The PDK used here is IHP SG13G2 with a modified .lib file: the timing, capacitance and power values were changed, while the .lef, .gds and wire RC files are unchanged. All results below are for the modified .lib, and differ from what the original PDK gives.

$ cat src/rtl/shift_pkg.sv
// Shared op encodings for the pipelined barrel shifter.
package shift_pkg;
  typedef logic [1:0] shift_op_t;

  localparam shift_op_t SH_LSL = 2'b00;
  localparam shift_op_t SH_LSR = 2'b01;
  localparam shift_op_t SH_ASR = 2'b10;
  localparam shift_op_t SH_ROR = 2'b11;
endpackage

$ cat src/rtl/shift_stage.sv
// One barrel-shifter pipeline slice: conditional 2^K shift, register slice, valid/ready.
// Carry tracking exists only under BARREL_SHIFT_PIPE_FLAGS_EN.
module shift_stage
  import shift_pkg::*;
#(
  parameter int WIDTH   = 16,
  parameter int SHAMT_W = 4,
  parameter int K       = 0
) (
  input  logic               clk,
  input  logic               reset,
  input  logic               prev_valid,
  output logic               ready,
  input  logic [WIDTH-1:0]   prev_data,
  input  logic [SHAMT_W-1:0] prev_shamt,
  input  shift_op_t          prev_op,
`ifdef BARREL_SHIFT_PIPE_FLAGS_EN
  input  logic               prev_carry,
  output logic               carry,
`endif
  input  logic               next_ready,
  output logic               valid,
  output logic [WIDTH-1:0]   data,
  output logic [SHAMT_W-1:0] shamt,
  output shift_op_t          op
);
  localparam int S = 1 << K;

  logic [WIDTH-1:0] shifted;
  logic             take;

  always_comb begin
    shifted = prev_data;
    case (prev_op)
      SH_LSL:  shifted = {prev_data[WIDTH-S-1:0], {S{1'b0}}};
      SH_LSR:  shifted = {{S{1'b0}}, prev_data[WIDTH-1:S]};
      SH_ASR:  shifted = {{S{prev_data[WIDTH-1]}}, prev_data[WIDTH-1:S]};
      default: shifted = {prev_data[S-1:0], prev_data[WIDTH-1:S]};
    endcase
  end

  assign ready = !valid || next_ready;
  assign take  = prev_valid && ready;

`ifdef BARREL_SHIFT_PIPE_FLAGS_EN
  // Last bit leaving this stage; for ROR that bit is also the new MSB.
  logic shift_carry;
  assign shift_carry = (prev_op == SH_LSL) ? prev_data[WIDTH-S] : prev_data[S-1];
`endif

  always_ff @(posedge clk) begin
    if (reset) begin
      valid <= 1'b0;
      data  <= '0;
`ifdef BARREL_SHIFT_PIPE_FLAGS_EN
      carry <= 1'b0;
`endif
    end else begin
      if (ready) valid <= prev_valid;
      if (take) begin
        data  <= prev_shamt[K] ? shifted : prev_data;
        shamt <= prev_shamt;
        op    <= prev_op;
`ifdef BARREL_SHIFT_PIPE_FLAGS_EN
        carry <= prev_shamt[K] ? shift_carry : prev_carry;
`endif
      end
    end
  end
endmodule

$ cat src/rtl/barrel_shift_pipe.sv
// Pipelined barrel shifter: SHAMT_W handshaked stages, LSL/LSR/ASR/ROR.
// Define BARREL_SHIFT_PIPE_FLAGS_EN to add out_carry/out_zero.
module barrel_shift_pipe
  import shift_pkg::*;
#(
  parameter  int WIDTH   = 16,
  localparam int SHAMT_W = $clog2(WIDTH)
) (
  input  logic               clk,
  input  logic               reset,
  input  logic               in_valid,
  output logic               in_ready,
  input  logic [WIDTH-1:0]   in_data,
  input  logic [SHAMT_W-1:0] in_shamt,
  input  shift_op_t          in_op,
  output logic               out_valid,
  input  logic               out_ready,
  output logic [WIDTH-1:0]   out_data
`ifdef BARREL_SHIFT_PIPE_FLAGS_EN
  ,
  output logic               out_carry,
  output logic               out_zero
`endif
);
  // Index 0 is the input port; index k+1 is the register of stage k.
  logic      [SHAMT_W:0]              vld_pipe;
  logic      [SHAMT_W:0]              rdy;
  logic      [SHAMT_W:0][WIDTH-1:0]   data_s;
  logic      [SHAMT_W:0][SHAMT_W-1:0] shamt_s;
  shift_op_t [SHAMT_W:0]              op_s;
`ifdef BARREL_SHIFT_PIPE_FLAGS_EN
  logic      [SHAMT_W:0]              carry_s;
  assign carry_s[0] = 1'b0;
`endif

  assign vld_pipe[0]  = in_valid;
  assign data_s[0]    = in_data;
  assign shamt_s[0]   = in_shamt;
  assign op_s[0]      = in_op;
  assign rdy[SHAMT_W] = out_ready;

  for (genvar k = 0; k < SHAMT_W; k++) begin : g_stage
    shift_stage #(.WIDTH(WIDTH), .SHAMT_W(SHAMT_W), .K(k)) u_stage (
      .clk        (clk),
      .reset      (reset),
      .prev_valid (vld_pipe[k]),
      .ready      (rdy[k]),
      .prev_data  (data_s[k]),
      .prev_shamt (shamt_s[k]),
      .prev_op    (op_s[k]),
`ifdef BARREL_SHIFT_PIPE_FLAGS_EN
      .prev_carry (carry_s[k]),
      .carry      (carry_s[k+1]),
`endif
      .next_ready (rdy[k+1]),
      .valid      (vld_pipe[k+1]),
      .data       (data_s[k+1]),
      .shamt      (shamt_s[k+1]),
      .op         (op_s[k+1])
    );
  end

  // The tail stage's shamt/op have no consumer.
  logic unused_tail;
  assign unused_tail = ^{shamt_s[SHAMT_W], op_s[SHAMT_W]};

  assign in_ready  = rdy[0];
  assign out_valid = vld_pipe[SHAMT_W];
  assign out_data  = data_s[SHAMT_W];
`ifdef BARREL_SHIFT_PIPE_FLAGS_EN
  assign out_carry = carry_s[SHAMT_W];
  // Qualified by valid so an empty (or just reset) pipe reports zero=0.
  assign out_zero  = out_valid && (out_data == '0);
`endif
endmodule

$ cat config.mk
export PLATFORM = ihp-sg13g2
export DESIGN_NAME = barrel_shift_pipe
export DESIGN_NICKNAME = d
export VERILOG_FILES = /design/src/rtl/shift_pkg.sv /design/src/rtl/shift_stage.sv /design/src/rtl/barrel_shift_pipe.sv
export SDC_FILE = /design/constraint.sdc
export NUM_CORES = 1
export LEC_CHECK = 0
export BUFFER_PORTS_ARGS = -buffer_cell sg13g2_buf_2
export CAP_MARGIN = 10
export CORE_MARGIN = 24
export CORE_UTILIZATION = 54
export CTS_CLUSTER_SIZE = 5
export DETAILED_ROUTE_END_ITERATION = 7
export GPL_ROUTABILITY_DRIVEN = 0
export LIB_FILES = /design/modified/sg13g2_stdcell_typ_1p20V_25C.lib
export PLACE_DENSITY = 0.75
export SYNTH_ARGS = -nofsm -noshare
export SYNTH_HDL_FRONTEND = slang
export SYNTH_SLANG_ARGS = --single-unit
$ cat constraint.sdc
create_clock -name clk -period 1.8 [get_ports clk]
set_clock_uncertainty 0.1 [all_clocks]
set_input_delay 0.54 -clock clk [delete_from_list [all_inputs] [get_ports clk]]
set_output_delay 0.54 -clock clk [all_outputs]
set_load 0.05 [all_outputs]
$ cat ihp-sg13g2_excerpts/config.mk
# Some lines of ihp-sg13g2/config.mk
# A value set with ?= is a default, which the design's own settings replace.
export DONT_USE_CELLS += \
sg13g2_lgcp_1 \
sg13g2_sighold \
sg13g2_slgcp_1 \
sg13g2_dfrbp_2
export CORE_MARGIN ?= 17.5
export PLACE_DENSITY ?= 0.65
export MIN_ROUTING_LAYER    ?= Metal2
export MAX_ROUTING_LAYER    ?= Metal5
$ cat ihp-sg13g2_excerpts/tech.lef
# Some lines of ihp-sg13g2/lef/sg13g2_tech.lef
LAYER Metal1
  TYPE ROUTING ;
  DIRECTION HORIZONTAL ;
  PITCH 0.42 ;
  WIDTH 0.16 ;
END Metal1
LAYER Metal2
  TYPE ROUTING ;
  DIRECTION VERTICAL ;
  PITCH 0.48 ;
  WIDTH 0.20 ;
END Metal2
LAYER Metal3
  TYPE ROUTING ;
  DIRECTION HORIZONTAL ;
  PITCH 0.42 ;
  WIDTH 0.20 ;
END Metal3
LAYER Metal4
  TYPE ROUTING ;
  DIRECTION VERTICAL ;
  PITCH 0.48 ;
  WIDTH 0.20 ;
END Metal4
LAYER Metal5
  TYPE ROUTING ;
  DIRECTION HORIZONTAL ;
  PITCH 0.42 ;
  WIDTH 0.20 ;
END Metal5
# Some lines of ihp-sg13g2/lef/sg13g2_stdcell.lef
SITE CoreSite
  CLASS CORE ;
  SIZE 0.48 BY 3.78 ;
END CoreSite
$ cat ihp-sg13g2_excerpts/setRC.tcl
# Some lines of ihp-sg13g2/setRC.tcl
# Resistance in kohm and capacitance in pF, per um of wire. Final timing uses extracted values instead.
set_layer_rc -layer Metal2 -resistance 2.53519E-03 -capacitance 1.69121E-04
set_layer_rc -layer Metal3 -resistance 1.54329E-03 -capacitance 1.82832E-04
set_layer_rc -layer Metal4 -resistance 6.31424E-04 -capacitance 1.66454E-04
set_layer_rc -layer Metal5 -resistance 6.84051E-04 -capacitance 8.57431E-05
set_wire_rc -signal -resistance 2.07259E-03 -capacitance 1.73072E-04
set_wire_rc -clock -resistance 2.48603E-03 -capacitance 1.44812E-04
$ cat ihp-sg13g2_excerpts/modified/cells.lib
/* Modified .lib (not the original IHP SG13G2 values) */
/* An excerpt, not the whole library; the values are the modified ones that the flow read. It holds,
   for a selection of cell families, the type with the most total area after synthesis of run 1.
   Some cells of the worst setup path after layout of run 1 are included. Delay tables are given for
   some arcs of that path, cut to the rows and columns near its slews and loads. The other tables
   are samples, cut to their first index points. Everything else is left out. */
/* /design/modified/sg13g2_stdcell_typ_1p20V_25C.lib (modified) */
library (sg13g2_stdcell_typ_1p20V_25C) {
  delay_model : table_lookup;
  capacitive_load_unit (1,pf);
  leakage_power_unit : "1pW";
  time_unit : "1ns";
  voltage_unit : "1V";
  nom_voltage : 1.2;
  power_lut_template (POWER_7x7ds1) {
    variable_1 : input_transition_time;
    variable_2 : total_output_net_capacitance;
  }
  lu_table_template (TIMING_DELAY_7x7ds1) {
    variable_1 : input_net_transition;
    variable_2 : total_output_net_capacitance;
  }
  power_lut_template (passive_POWER_7x1ds1) {
    variable_1 : input_transition_time;
  }
  cell (sg13g2_a221oi_1) {
    area : 14.5152;
    cell_leakage_power : 184.692;
    pin (Y) {
      direction : "output";
      function : "!((A1*A2)+(B1*B2)+C1)";
      timing () {
        related_pin : "A1";
        timing_sense : negative_unate;
        timing_type : combinational;
        cell_rise (TIMING_DELAY_7x7ds1) {
          index_1 ("0.0186, 0.0966, 0.174");
          index_2 ("0.001, 0.0234, 0.039");
          values ( \
            "0.0843641, 0.242807, 0.351488", \
            "0.106758, 0.266862, 0.375813", \
            "0.122301, 0.284995, 0.394178" \
          );
        }
      }
    }
    pin (A1) {
      direction : "input";
      capacitance : 0.00370819;
    }
    pin (A2) {
      direction : "input";
      capacitance : 0.00375309;
    }
    pin (B1) {
      direction : "input";
      capacitance : 0.00365566;
    }
    pin (B2) {
      direction : "input";
      capacitance : 0.00377574;
    }
    pin (C1) {
      direction : "input";
      capacitance : 0.00356988;
    }
  }
  cell (sg13g2_and2_1) {
    area : 9.072;
    cell_leakage_power : 152.747;
    pin (X) {
      direction : "output";
      function : "(A*B)";
      timing () {
        related_pin : "A";
        timing_sense : positive_unate;
        timing_type : combinational;
        cell_rise (TIMING_DELAY_7x7ds1) {
          index_1 ("0.0186, 0.0966, 0.174");
          index_2 ("0.001, 0.0234");
          values ( \
            "0.0563529, 0.11482", \
            "0.0837141, 0.143008", \
            "0.101669, 0.161666" \
          );
        }
      }
    }
    pin (A) {
      direction : "input";
      capacitance : 0.00300022;
    }
    pin (B) {
      direction : "input";
      capacitance : 0.00299262;
    }
  }
  cell (sg13g2_buf_2) {
    area : 9.072;
    pin (X) {
      direction : "output";
      function : "A";
      timing () {
        related_pin : "A";
        timing_sense : positive_unate;
        timing_type : combinational;
        cell_fall (TIMING_DELAY_7x7ds1) {
          index_1 ("0.0186, 0.0966");
          index_2 ("0.0468, 0.078");
          values ( \
            "0.137276, 0.176631", \
            "0.179367, 0.218817" \
          );
        }
      }
    }
    pin (A) {
      direction : "input";
      capacitance : 0.00251449;
    }
  }
  cell (sg13g2_buf_8) {
    area : 23.5872;
    cell_leakage_power : 1039.04;
    pin (X) {
      direction : "output";
      function : "A";
    }
    pin (A) {
      direction : "input";
      capacitance : 0.00822315;
    }
  }
  cell (sg13g2_dfrbpq_1) {
    area : 48.9888;
    cell_leakage_power : 1087.4;
    pin (Q) {
      direction : "output";
      function : "IQ";
      timing () {
        related_pin : "CLK";
        timing_sense : non_unate;
        timing_type : rising_edge;
        cell_rise (TIMING_DELAY_7x7ds1) {
          index_1 ("0.0186, 0.0966, 0.174");
          index_2 ("0.001, 0.0234");
          values ( \
            "0.17038, 0.241496", \
            "0.211332, 0.283075", \
            "0.239312, 0.310923" \
          );
        }
      }
    }
    pin (CLK) {
      direction : "input";
      capacitance : 0.00265889;
      internal_power () {
        rise_power (passive_POWER_7x1ds1) {
          index_1 ("0.0186, 0.0966");
          values ( \
            "0.0110468, 0.0106605" \
          );
        }
      }
    }
    pin (D) {
      direction : "input";
      capacitance : 0.00136284;
    }
    pin (RESET_B) {
      direction : "input";
      capacitance : 0.00488319;
    }
    ff (IQ,IQN) {
      clear : "RESET_B'";
      clocked_on : "CLK";
      next_state : "D";
    }
  }
  cell (sg13g2_inv_1) {
    area : 5.4432;
    cell_leakage_power : 81.2741;
    pin (Y) {
      direction : "output";
      function : "!(A)";
      timing () {
        related_pin : "A";
        timing_sense : negative_unate;
        timing_type : combinational;
        cell_rise (TIMING_DELAY_7x7ds1) {
          index_1 ("0.0186, 0.0966, 0.174");
          index_2 ("0.001, 0.0234, 0.039");
          values ( \
            "0.0160405, 0.0662196, 0.0999469", \
            "0.0310701, 0.0993556, 0.134427", \
            "0.0385783, 0.125603, 0.164765" \
          );
        }
      }
    }
    pin (A) {
      direction : "input";
      capacitance : 0.00332624;
    }
  }
  cell (sg13g2_mux2_1) {
    area : 18.144;
    cell_leakage_power : 519.775;
    pin (X) {
      direction : "output";
      function : "(!S*A0)+(S*A1)";
      timing () {
        related_pin : "A0";
        timing_sense : positive_unate;
        timing_type : combinational;
        cell_rise (TIMING_DELAY_7x7ds1) {
          index_1 ("0.0186, 0.0966, 0.174");
          index_2 ("0.001, 0.0234, 0.039");
          values ( \
            "0.0544337, 0.103091, 0.133675", \
            "0.0789026, 0.127789, 0.15844", \
            "0.0955535, 0.145055, 0.175805" \
          );
        }
      }
      internal_power () {
        related_pin : "S";
        rise_power (POWER_7x7ds1) {
          index_1 ("0.0186, 0.0966");
          index_2 ("0.001, 0.0234, 0.039");
          values ( \
            "0.00707988, 0.00737675, 0.0073982", \
            "0.00700864, 0.00729045, 0.007336" \
          );
        }
      }
    }
    pin (A0) {
      direction : "input";
      capacitance : 0.0035313;
    }
    pin (A1) {
      direction : "input";
      capacitance : 0.00366345;
    }
    pin (S) {
      direction : "input";
      capacitance : 0.00641389;
    }
  }
  cell (sg13g2_nand2_1) {
    area : 7.2576;
    pin (Y) {
      direction : "output";
      function : "!(A*B)";
      timing () {
        related_pin : "A";
        timing_sense : negative_unate;
        timing_type : combinational;
        cell_fall (TIMING_DELAY_7x7ds1) {
          index_1 ("0.0966, 0.174");
          index_2 ("0.001, 0.0234, 0.039");
          values ( \
            "0.0328173, 0.102671, 0.14271", \
            "0.0407791, 0.124743, 0.167518" \
          );
        }
      }
    }
    pin (A) {
      direction : "input";
      capacitance : 0.00331882;
    }
    pin (B) {
      direction : "input";
      capacitance : 0.00342484;
    }
  }
  cell (sg13g2_nand3b_1) {
    area : 12.7008;
    cell_leakage_power : 153.357;
    pin (Y) {
      direction : "output";
      function : "!(!A_N*B*C)";
    }
    pin (A_N) {
      direction : "input";
      capacitance : 0.00255594;
    }
    pin (B) {
      direction : "input";
      capacitance : 0.00341905;
    }
    pin (C) {
      direction : "input";
      capacitance : 0.00343832;
    }
  }
  cell (sg13g2_nor2_1) {
    area : 7.2576;
    cell_leakage_power : 79.6066;
    pin (Y) {
      direction : "output";
      function : "!(A+B)";
    }
    pin (A) {
      direction : "input";
      capacitance : 0.00319271;
    }
    pin (B) {
      direction : "input";
      capacitance : 0.00306501;
    }
  }
  cell (sg13g2_nor2b_2) {
    area : 12.7008;
    pin (Y) {
      direction : "output";
      function : "!(A+!B_N)";
      timing () {
        related_pin : "B_N";
        timing_sense : positive_unate;
        timing_type : combinational;
        cell_rise (TIMING_DELAY_7x7ds1) {
          index_1 ("0.0186, 0.0966");
          index_2 ("0.001, 0.0468");
          values ( \
            "0.0911265, 0.248219", \
            "0.135237, 0.292467" \
          );
        }
      }
    }
    pin (A) {
      direction : "input";
      capacitance : 0.00595523;
    }
    pin (B_N) {
      direction : "input";
      capacitance : 0.00281449;
    }
  }
  cell (sg13g2_o21ai_1) {
    area : 9.072;
    cell_leakage_power : 267.21;
    pin (Y) {
      direction : "output";
      function : "!((A1+A2)*B1)";
      timing () {
        related_pin : "A1";
        timing_sense : negative_unate;
        timing_type : combinational;
        cell_rise (TIMING_DELAY_7x7ds1) {
          index_1 ("0.0186, 0.0966, 0.174");
          index_2 ("0.001, 0.0234");
          values ( \
            "0.0474575, 0.158775", \
            "0.0676973, 0.181783", \
            "0.0808576, 0.201473" \
          );
        }
      }
      internal_power () {
        related_pin : "B1";
        rise_power (POWER_7x7ds1) {
          index_1 ("0.0186, 0.0966");
          index_2 ("0.001, 0.0234, 0.039");
          values ( \
            "0.00148448, 0.00193465, 0.00192797", \
            "0.00135005, 0.00172776, 0.00176192" \
          );
        }
      }
    }
    pin (A1) {
      direction : "input";
      capacitance : 0.00323669;
    }
    pin (A2) {
      direction : "input";
      capacitance : 0.00320698;
    }
    pin (B1) {
      direction : "input";
      capacitance : 0.00308124;
    }
  }
  cell (sg13g2_or3_1) {
    area : 12.7008;
    cell_leakage_power : 146.308;
    pin (X) {
      direction : "output";
      function : "(A+B+C)";
      timing () {
        related_pin : "A";
        timing_sense : positive_unate;
        timing_type : combinational;
        cell_rise (TIMING_DELAY_7x7ds1) {
          index_1 ("0.0186, 0.0966, 0.174");
          index_2 ("0.001, 0.0234");
          values ( \
            "0.0529362, 0.108402", \
            "0.0864624, 0.142251", \
            "0.109256, 0.16594" \
          );
        }
      }
    }
    pin (A) {
      direction : "input";
      capacitance : 0.0025164;
    }
    pin (B) {
      direction : "input";
      capacitance : 0.0024518;
    }
    pin (C) {
      direction : "input";
      capacitance : 0.00233099;
    }
  }
  cell (sg13g2_tiehi) {
    area : 7.2576;
    cell_leakage_power : 120.197;
    pin (L_HI) {
      direction : "output";
      function : "1";
    }
  }
  cell (sg13g2_xnor2_1) {
    area : 14.5152;
    cell_leakage_power : 377.848;
    pin (Y) {
      direction : "output";
      function : "!(A^B)";
      timing () {
        related_pin : "A";
        timing_sense : non_unate;
        timing_type : combinational;
        cell_rise (TIMING_DELAY_7x7ds1) {
          index_1 ("0.0186, 0.0966");
          index_2 ("0.001, 0.0234, 0.039");
          values ( \
            "0.0571159, 0.195736, 0.290164", \
            "0.0860347, 0.229512, 0.324323" \
          );
        }
      }
    }
    pin (A) {
      direction : "input";
      capacitance : 0.00466609;
    }
    pin (B) {
      direction : "input";
      capacitance : 0.0042233;
    }
  }
}
(results with the modified .lib)
# Use of the excerpt's cells after synthesis of run 1
[synth_cell_usage]
columns = ["cell_type", "n", "total_area_um2"]
rows = [
  ["dfrbpq_1", 80, 3919.1],
  ["mux2_1", 42, 762.0],
  ["o21ai_1", 50, 453.6],
  ["nand3b_1", 28, 355.6],
  ["nor2_1", 46, 333.8],
  ["buf_8", 12, 283.0],
  ["nand2_1", 29, 210.5],
  ["or3_1", 16, 203.2],
  ["a221oi_1", 13, 188.7],
  ["buf_2", 15, 136.1],
  ["inv_1", 13, 70.8],
  ["and2_1", 6, 54.4],
  ["xnor2_1", 1, 14.5],
  ["nor2b_2", 1, 12.7],
  ["tiehi", 1, 7.3],
  ["types not in the excerpt (19)", 194, 1981.2],
  ["total", 547, 8986.6],
]

# Slew, load and delay along the final worst setup path of run 1
# Loads are pin plus wire capacitance. Wire resistance can move a delay away from a plain table lookup.
[layout_path_start]
kind = "reg-to-output"
launch_clock_arrival_ns = 0.3746
[layout_path_arcs]
columns = ["cell_type", "pins", "edges", "input_wire_delay_ns", "in_slew_ns", "fanout", "output_load_pF", "arc_delay_ns"]
rows = [
  ["dfrbpq_1", "CLK to Q", "rise to rise", 0.0000, 0.0371, 4, 0.0168, 0.2302],
  ["nor2b_2", "B_N to Y", "rise to rise", 0.0002, 0.0830, 4, 0.0234, 0.2044],
  ["nand2_1", "A to Y", "rise to fall", 0.0002, 0.1299, 2, 0.0074, 0.0581],
  ["buf_2", "A to X", "fall to fall", 0.0000, 0.0435, 1, 0.0533, 0.1582],
]
[layout_path_end]
arrival_ns = 1.0268
required_time_ns = 1.1600
slack_ns = 0.1332

(results with the modified .lib)
==> impl_results.md, run 1 <==
- Area after DPL: 9620 um^2
- Netlist cell types: 34
- Crit start category: register
- Pre-CTS setup slack: 198 ps
- Total grt overflow: 0
- Sequential fraction of the synthesis area: 43.6%
- Wire per inst: 22.3 um
- Skew-Pair Late Insertion Delay: 370 ps
- Number of global-route vias before repair: 4076
- Chip Height: 177 um
- GRT Metal4 Usage: 0.202%
- H-tree levels: 4
- Status: complete, but fails checks
- Worst endpoint data arrival time: 1030 ps
- Root buf cell: buf_4
- Fin util: 62.4%
- First-pass GRT wire length: 24800 um
- DIE AREA: 31300 um^2
- Register bit count reported by yosys: 80
- Critical Path Fanout Max: 4
- Number of top-level pins: 44
- Clock sinks: 80
- Rows: 33
- Post-synthesis cell area: 8990 um^2
- Tot GR Track Use: 6.79%
- Slowest stage cell, crit path: dfrbpq_1
- Hold Path Class: register to register
- CP top delay family: simple AND/OR/NAND/NOR gates
- Final period utilization: 92.6%
- Vias: 3967
- Final worst-path setup slack: 133 ps
- Reg2Reg Setup Slack: 570 ps
- Max-Cap Viols: 0
- Power Density: 430 nW/um^2
- Post-Route Setup TNS: 0 ps
- Worst setup EP type: primary output
- Area Growth Syn to Fin: 11.4%
- Total Power: 4.31 mW
- Share of post-route cells with drive strength above 1: 13.7%
- RSZ-0062 raised after global routing: false
- Setup Fix Bufs, Post-CTS: 0
- ANT cells: 0
- Metal3 usage: 9.86%
- Vias/cell: 5.83
- Post-synthesis simple-gate area fraction: 25.6%
- Violated checks: fanout limit
- Main combinational cell family by area after synthesis: simple AND/OR/NAND/NOR gates
- Hold-fix buffers, CTS: 0
- Placed Cells: 664
- Initial drt markers: 235
- Warnings, synthesis: 1
- IO buf count: 43
- CTS clk-pin slew, worst paths: 40 ps
- Hold Vio Cnt, Final: 0
- Metal2 Use GR: 18.1%
- Relative slew slack: 83.4%
- Multi-input combinational cell area: 4170 um^2
- Fin Hold WS: 184 ps
- Post-route non-filler standard cell count: 681
- Initial Util: 56.0%
- CTS tree: built
- Final net count: 709
- Data required, critical path: 1160 ps
- Sequential Area: 3920 um^2
- Critical path class: register to primary output
- Mux share of post-synthesis cell area: 8.70%
- Mapped Cells: 547
- Worst path max stage delay: 230 ps
- Post-layout instance area: 10000 um^2
- Busiest grt layer: Metal2
- Synthesized area per cell: 16.4 um^2
- Maximum clock path buffer count: 2
- Critical-path cell list: nor2b_2 -> nand2_1 -> buf_2
- Hpwl dp: 12300 um
- Peak VDD IR: 4.88 mV
- Slew Limit Fails: 0
- Wirelength, routed: 15200 um
- Final setup fails: 0
- Fillers: 816
- Buffers & Inverters on Critical Path: 1
- Worst Tran Pin Value: 417 ps
- CTS Buf Count: 17
- Pin count of the biggest net entering global routing: 17
- Fmax: 0.600 GHz
- Tmin final: 1670 ps
- Post-DRT Antenna Nets: 0
- Die W: 177 um
- DRT Pass-1 Iters: 4
- Leakage Power: 847 nW
- XOR/XNOR Fraction of Synth Area: 0.162%
- Initial antenna violation count: 0
- N_taps: 0
- Max-fanout violation count: 1
- Compound-cell area share of the yosys netlist: 12.0%
- Residual DRC: 0
- Post-CTS Resized: 0
- Core Footprint: 16000 um^2
[sequential cells by signal (all words and copies together) (netlist names)]
register and flops:
g_stage.u_stage.data 64, g_stage.u_stage.op 6, g_stage.u_stage.shamt 6, g_stage.u_stage.valid 4
[per-layer routing]
layer / up-vias / wire length [um]
Metal2: 1745 / 8440
Metal3: 98 / 6160
Metal5: - / 0
Metal4: 0 / 585
Metal1: 2124 / -
[layout by cell type, fill, tap and decap left out, types with 6 or more instances in the layout]
cell type / instances
a221oi_1: 13
nor2b_1: 13
a21o_1: 8
nor3_1: 29
mux2_1: 42
or2_1: 17
nand3b_1: 28
tiehi: 80
inv_1: 13
dfrbpq_1: 80
o21ai_1: 50
nor2_1: 46
buf_1: 49
or2_2: 6
nand2b_1: 25
nand2_1: 29
and2_1: 6
buf_8: 19
or3_1: 16
nand3_1: 14
a21oi_2: 11
a21oi_1: 17
buf_2: 49
[worst register-to-register path: stages, from the launching register on]
cell	delay, ps
dfrbpq_1	300
or2_1	210
buf_2	240
mux2_1	140
o21ai_1	80
o21ai_1	50
[kinds of logic (layout without fill, tap and decap cells)]
family | Yosys count | count (layout)
compound gates | 101 | 101
simple gates | 244 | 244
xor+xnor | 1 | 1
mux | 43 | 43
flops | 80 | 80
other cells | 1 | 80
buf+inv | 77 | 132
[where the power goes]
group	switching, mW	internal (mW)	total [mW]
combinational	0.438	0.271	0.710
clock	0.425	0.477	0.902
sequential	0.108	2.59	2.70
total	0.971	3.34	4.31
[cells in the mapped netlist, drive strengths merged]
master / count / area (um^2)
dfrbpq: 80 / 3920
buf: 63 / 807
nor2: 50 / 377
o21ai: 50 / 454
mux2: 43 / 782
nand2: 29 / 210
nor3: 29 / 263
a21oi: 28 / 314
nand3b: 28 / 356
nand2b: 25 / 227
or2: 23 / 220
or3: 16 / 203
inv: 14 / 78.0
nand3: 14 / 127
nor2b: 14 / 131
a221oi: 13 / 189
a21o: 8 / 102
and2: 6 / 54.4
and3: 4 / 50.8
or4: 4 / 58.1
a22oi: 2 / 21.7
nor4: 2 / 21.8
tiehi: 1 / 7.26
xnor2: 1 / 14.5
[worst paths after layout]
kind                                                   from                     endpoint  cells after the start
worst max-delay path               g_stage[3].u_stage.valid                     in_ready                      3
worst min-delay path            g_stage[3].u_stage.data[13]  g_stage[3].u_stage.data[13]                      2
worst max register to register     g_stage[0].u_stage.op[1]   g_stage[1].u_stage.data[2]                      5
worst min register to register  g_stage[3].u_stage.data[13]  g_stage[3].u_stage.data[13]                      2
[final cells by class]
type | count | area share (%)
Timing Repair Buffer | 101 | 8.70
Inverter | 14 | 0.779
Clock buffer | 17 | 3.91
Tie cell | 80 | 5.80
Multi-Input combinational cell | 389 | 41.7
Sequential cell | 80 | 39.1
Note: power is estimated with default switching activity, not from simulation.
==> run 2, diff against run 1 <==
--- a/config.mk
+++ b/config.mk
@@ -5,6 +5,7 @@
 export SDC_FILE = /design/constraint.sdc
 export NUM_CORES = 1
 export LEC_CHECK = 0
+export ABC_AREA = 1
 export BUFFER_PORTS_ARGS = -buffer_cell sg13g2_buf_2
 export CAP_MARGIN = 10
 export CORE_MARGIN = 24
@@ -13,7 +14,7 @@
 export DETAILED_ROUTE_END_ITERATION = 7
 export GPL_ROUTABILITY_DRIVEN = 0
 export LIB_FILES = /design/modified/sg13g2_stdcell_typ_1p20V_25C.lib
-export PLACE_DENSITY = 0.75
+export PLACE_DENSITY = 0.74
 export SYNTH_ARGS = -nofsm -noshare
 export SYNTH_HDL_FRONTEND = slang
 export SYNTH_SLANG_ARGS = --single-unit
(results with the modified .lib)
==> run 2 against run 1 <==
  * The run still ends with fanout limit unresolved
  * Sequential power decreased by 3%
  * Worst setup slack improved by 18 ps
  * First-iteration DRC count increased by 21%
  * Non-clock buffer count decreased by 3
  * Wire length increased by 12%
  * Sequential share of layout area decreased by 2.5 points
==> impl_results.md, run 2 <==
- Post-route non-filler standard cell count: 933
- Power Density: 397 nW/um^2
- Final net count: 961
- Post-Route Setup TNS: 0 ps
- Mapped Cells: 793
- Post-synthesis cell area: 9620 um^2
- DRT Pass-1 Iters: 4
- Synthesized area per cell: 12.1 um^2
- Residual DRC: 0
- Skew-Pair Late Insertion Delay: 380 ps
- Most frequent cells in the layout: nand2_1, inv_1, nand3_1
- Top post-synthesis cells by area: dfrbpq_1, nand2_1, nand3_1
- Slew Limit Fails: 0
- Most frequent cell after synthesis: nand2_1
- Tot GR Track Use: 7.24%
- Sequential fraction of the synthesis area: 40.7%
- Number of top-level pins: 44
- First-pass GRT wire length: 28400 um
- Pre-CTS setup slack: 144 ps
- Warnings, synthesis: 1
- Final worst-path setup slack: 151 ps
- Peak VDD IR: 10.8 mV
- Final setup fails: 0
- H-tree levels: 4
- Total grt overflow: 0
- Hold depth: 2
- Dominant cell type by area after synthesis: dfrbpq_1
- Hold Vio Cnt, Final: 0
- RSZ-0062 raised after global routing: false
- Wire per inst: 18.2 um
- CTS Buf Count: 17
- Critical Path Fanout Max: 3
- Clock sinks: 80
- Hold Path Class: register to register
- Fmax: 0.606 GHz
- Initial Util: 56.1%
- Number of flip-flops in the largest register: 64
- Placed Cells: 916
- Final period utilization: 91.6%
- Yosys top cell area share: 40.7%
- DIE AREA: 32900 um^2
- Chip Height: 181 um
- Violated checks: fanout limit
- CTS clk-pin slew, worst paths: 40 ps
- Critical path class: input port to primary output
- Largest regs: g_stage.u_stage.data x64, g_stage.u_stage.op x6, g_stage.u_stage.shamt x6
- ANT cells: 0
- Area Growth Syn to Fin: 11.1%
- Relative slew slack: 89.7%
- Worst endpoint data arrival time: 1010 ps
- Total Power: 4.24 mW
- Netlist cell types: 20
- Most instantiated cells after synthesis: nand2_1, inv_1, nand3_1, dfrbpq_1, o21ai_1
- Commonest non-fill, non-tap cell in the layout: nand2_1
- Tmin final: 1650 ps
- Fin util: 62.3%
- IO buf count: 43
- Status: complete, but fails checks
- Max-fanout violation count: 1
- Number of global-route vias before repair: 4713
- Data required, critical path: 1160 ps
- Max-Cap Viols: 0
- Root buf cell: buf_4
- Post-DRT Antenna Nets: 0
- Leakage Power: 848 nW
- Reg2Reg Depth: 10
- Worst setup EP type: primary output
- Core Footprint: 17100 um^2
- Register bit count reported by yosys: 80
- Wirelength, routed: 17000 um
- Vias/cell: 5.25
- Vias: 4898
- Maximum clock path buffer count: 2
- Main flop type after synthesis: dfrbpq_1
- Pin count of the biggest net entering global routing: 17
- Worst Tran Pin Value: 258 ps
- Die W: 181 um
- Share of post-route cells with drive strength above 1: 9.75%
- Post-CTS Resized: 0
- Rows: 34
- CTS tree: built
- Setup Fix Bufs, Post-CTS: 0
- Hold-fix buffers, CTS: 0
- Hpwl dp: 13800 um
- N_taps: 0
- Initial drt markers: 284
- Initial antenna violation count: 0
- Crit start category: input port
- Largest register by flop count: g_stage.u_stage.data
-- run 2: cell count changes after synthesis, moves of 13 or more --
| cell | delta |
|---|---|
| mux2_1 | -41 |
| nor2_1 | -46 |
| a21oi_1 | -17 |
| inv_1 | +149 |
| nor3_1 | -29 |
| a221oi_1 | -13 |
| nand2_2 | +16 |
| or2_1 | -17 |
| nand3b_1 | -26 |
| or3_1 | -16 |
| nand3_1 | +129 |
| nor2b_1 | -13 |
| nand2_1 | +213 |
-- run 2: final cells by class --
class | count | area [um^2]
Fill cell | 988 | 6460
Multi-Input combinational cell | 485 | 4020
Sequential cell | 80 | 3920
Inverter | 173 | 980
Timing Repair Buffer | 98 | 795
Tie cell | 80 | 581
Clock buffer | 17 | 392
-- run 2: per-stage QoR --
| stage | instance area (um^2) | hold WS (ps) |
|---|---|---|
| 6_report | 10700 | 182 |
| 5_1_grt | 10700 | 194 |
| 4_1_cts | 10700 | 185 |
| 3_5_place_dp | 10300 | 173 |
| 3_3_place_gp | 10300 | 170 |
| 2_1_floorplan | 10200 | 156 |
-- run 2: critical path, cell delays in order --
cell and delay [ps]:
buf_2 80, inv_4 20, nand3_1 60, inv_2 40
nand3_1 80, buf_2 180
-- run 2: logic make-up (layout without fill, tap and decap cells) --
| group | after synthesis | after routing | synth area share (%) |
|---|---|---|---|
| AND/OR/NAND/NOR | 428 | 428 | 36.2 |
| AO/OA/AOI/OAI | 56 | 56 | 5.36 |
| multiplexers | 1 | 1 | 0.189 |
| buffers and inverters | 227 | 288 | 17.4 |
| flip-flops | 80 | 80 | 40.7 |
| other | 1 | 80 | 0.0755 |
-- run 2: layer usage --
metal | global-route usage [%] | part of all wire (%) | up-vias | wire, um
Metal5 | 0 | 0.071 | - | 12
Metal4 | 0.243 | 5.2 | 2 | 879
Metal3 | 9.32 | 37 | 150 | 6260
Metal2 | 20.8 | 58 | 2094 | 9800
Metal1 | - | - | 2652 | -
-- run 2: worst paths after layout --
kind,slack (ps),startpoint,to
worst max register to register,550,g_stage[0].u_stage.op[1],g_stage[1].u_stage.data[5]
worst min-delay path,180,g_stage[0].u_stage.shamt[2],g_stage[0].u_stage.shamt[2]
worst max-delay path,150,out_ready,in_ready
worst min register to register,180,g_stage[0].u_stage.shamt[2],g_stage[0].u_stage.shamt[2]
-- run 2: report_power, final --
part	total, mW	internal, mW	switching (mW)
sequential	2.63	2.56	0.0753
clock	0.924	0.477	0.447
combinational	0.686	0.202	0.484
==> run 3, diff against run 2 <==
--- a/config.mk
+++ b/config.mk
@@ -14,7 +14,7 @@
 export DETAILED_ROUTE_END_ITERATION = 7
 export GPL_ROUTABILITY_DRIVEN = 0
 export LIB_FILES = /design/modified/sg13g2_stdcell_typ_1p20V_25C.lib
-export PLACE_DENSITY = 0.74
+export PLACE_DENSITY = 0.77
 export SYNTH_ARGS = -nofsm -noshare
 export SYNTH_HDL_FRONTEND = slang
 export SYNTH_SLANG_ARGS = --single-unit
==> constraint.sdc (replaced) <==
create_clock -name clk -period 1.3 [get_ports clk]
set_clock_uncertainty 0.1 [all_clocks]
set_input_delay 0.39 -clock clk [delete_from_list [all_inputs] [get_ports clk]]
set_output_delay 0.39 -clock clk [all_outputs]
set_load 0.05 [all_outputs]
(results with the modified .lib)
==> run 3 against run 2 <==
  * The flow finishes with violations (fanout limit, setup timing)
  * Power up 39%
  * Die area unchanged
  * Critical path depth down 2
  * Final cell count up 1.4%
  * Wire length about the same
  * Register-to-register slack worse by 350 ps
  * Sequential cell count unchanged
  * Count of clock-buffer cells in the layout unchanged
  * Worst hold slack worse by 120 ps
  * Combinational power up 43%
  * Core utilization up 2.4 points
==> impl_results.md, run 3 (same netlist as run 2, synthesis figures left out) <==
- Initial antenna violation count: 0
- Crit start category: register
- Metal4 wire length: 689 um
- GRT Metal4 Usage: 0.0674%
- Most frequent CP cell: nand3_1
- Metal3 usage: 10.3%
- Most frequent cells in the layout: nand2_1, inv_1, nand3_1
- Rows: 34
- Residual DRC: 0
- Critical Path Fanout Max: 2
- ANT cells: 0
- Fin util: 64.7%
- Post-Route Setup TNS: -102 ps
- Power Density: 532 nW/um^2
- Chip Height: 181 um
- CTS clk-pin slew, worst paths: 40 ps
- Buffers & Inverters on Critical Path: 2
- Peak VDD IR: 8.41 mV
- Max-fanout violation count: 1
- Slowest stage cell, crit path: dfrbpq_2
- Post-DRT Antenna Nets: 0
- RSZ-0062 raised after global routing: true
- Status: complete, but fails checks
- Final net count: 974
- H-tree levels: 4
- Wl on Metal2: 9590 um
- Number of top-level pins: 44
- Skew-Pair Late Insertion Delay: 370 ps
- Tot GR Track Use: 7.29%
- Die W: 181 um
- N_taps: 0
- Fmax: 0.734 GHz
- Metal3 routed WL: 6660 um
- Critical-path cell list: nand3_1 -> inv_2 -> nand3_1 -> buf_8
- First-pass GRT wire length: 28800 um
- Worst Tran Pin Value: 212 ps
- Worst setup path startpoint: g_stage[2].u_stage.valid
- Largest regs: g_stage.u_stage.data x64, g_stage.u_stage.op x6, g_stage.u_stage.shamt x6
- Wire per inst: 17.9 um
- Maximum clock path buffer count: 2
- Core Footprint: 17100 um^2
- Data required, critical path: 810 ps
- Number of flip-flops in the largest register: 64
- Leakage Power: 824 nW
- Hpwl dp: 13700 um
- Hold Startpoint: in_shamt[1]
- Initial Util: 56.1%
- Violated checks: fanout limit, setup timing
- Hold Vio Cnt, Final: 0
- Root buf cell: buf_4
- DIE AREA: 32900 um^2
- Slew Limit Fails: 0
- Final worst-path setup slack: -62.1 ps
- Commonest non-fill, non-tap cell in the layout: nand2_1
- Pin count of the biggest net entering global routing: 17
- Final period utilization: 105%
- Vias: 4831
- Worst path max stage delay: 200 ps
- Wirelength, routed: 16900 um
- Busiest grt layer: Metal2
- Worst endpoint data arrival time: 870 ps
- Reg-to-Reg Start: g_stage[2].u_stage.valid
- Relative slew slack: 91.5%
- Max-Cap Viols: 0
- Hold Path Class: input port to register
- Area Growth Syn to Fin: 15.4%
- Vias/cell: 5.11
- DRT Pass-1 Iters: 4
- Initial drt markers: 332
- Largest register by flop count: g_stage.u_stage.data
- Worst setup EP type: primary output
- Clock sinks: 80
- CTS Buf Count: 17
- Metal2 Use GR: 19.9%
- IO buf count: 43
- Number of global-route vias before repair: 4906
- Tmin final: 1360 ps
- CTS tree: built
- Share of post-route cells with drive strength above 1: 12.8%
- Total grt overflow: 0
- Final setup fails: 2
- CP top delay family: flip-flops
- Critical path class: register to primary output
[run 3: cell types whose count changed in the layout (fill, tap and decap cells not counted)]
cell and delta:
buf_1 -10, dfrbpq_2 +2, buf_16 +1, buf_2 -2
nand2_2 +5, buf_4 +15, dfrbpq_1 -2, inv_8 +1
nand2_1 -5, inv_4 -1, buf_8 +9
[run 3: layout make-up]
cell class	instances	area, um^2
Inverter	173	987
Sequential cell	80	3920
Fill cell	916	6050
Tie cell	80	581
Multi-Input combinational cell	485	4040
Clock buffer	17	392
Timing Repair Buffer	111	1180
[run 3: worst reg2reg max path, stage delays in order, from the launching register on]
cell      delay (ps)
dfrbpq_2         200
nand3_1           70
inv_2             30
nand3_1           70
buf_1             90
buf_1             90
nand2_2           90
inv_8             50
buf_8             90
nand2_2           20
nand3_1           50
inv_1             20
[run 3: final timing paths]
path,to,slack [ps],cells after the start
worst max-delay path,in_ready,-60,4
worst min-delay path,g_stage[0].u_stage.shamt[1],60,3
worst max register to register,g_stage[0].u_stage.data[14],200,11
worst min register to register,g_stage[0].u_stage.shamt[3],180,2
[run 3: what timing repair did]
| action | 4_1_cts | 5_1_grt |
|---|---|---|
| pin swaps | 1 | 0 |
| setup endpoints to repair | 1 | 12 |
| setup buffers | 2 | 2 |
| hold buffers | 0 | 0 |
| resized for setup | 6 | 12 |
[run 3: routing by layer]
layer   vias up  share of wire (%)
Metal1     2679                  -
Metal2     2013                 57
Metal3      137                 39
Metal4        2                4.1
Metal5        -                  0
[run 3: where the power goes]
group | switching (mW) | internal (mW)
Clock | 0.608 | 0.660
Combinational | 0.675 | 0.308
Sequential | 0.105 | 3.54
[run 3: metrics by stage]
step                hold WS (ps)  area [um^2]  instances  power, mW  setup slack [ps]
floorplan                    156        10200        872       4.45             -10.9
global placement             168        10600        925       4.62             -17.2
detailed placement           171        10600        925       4.65             -10.7
CTS                         43.0        11000        944       5.93             -90.7
global route                26.8        11100        946       6.19              -139
finish                      63.0        11100        946       5.90             -62.1
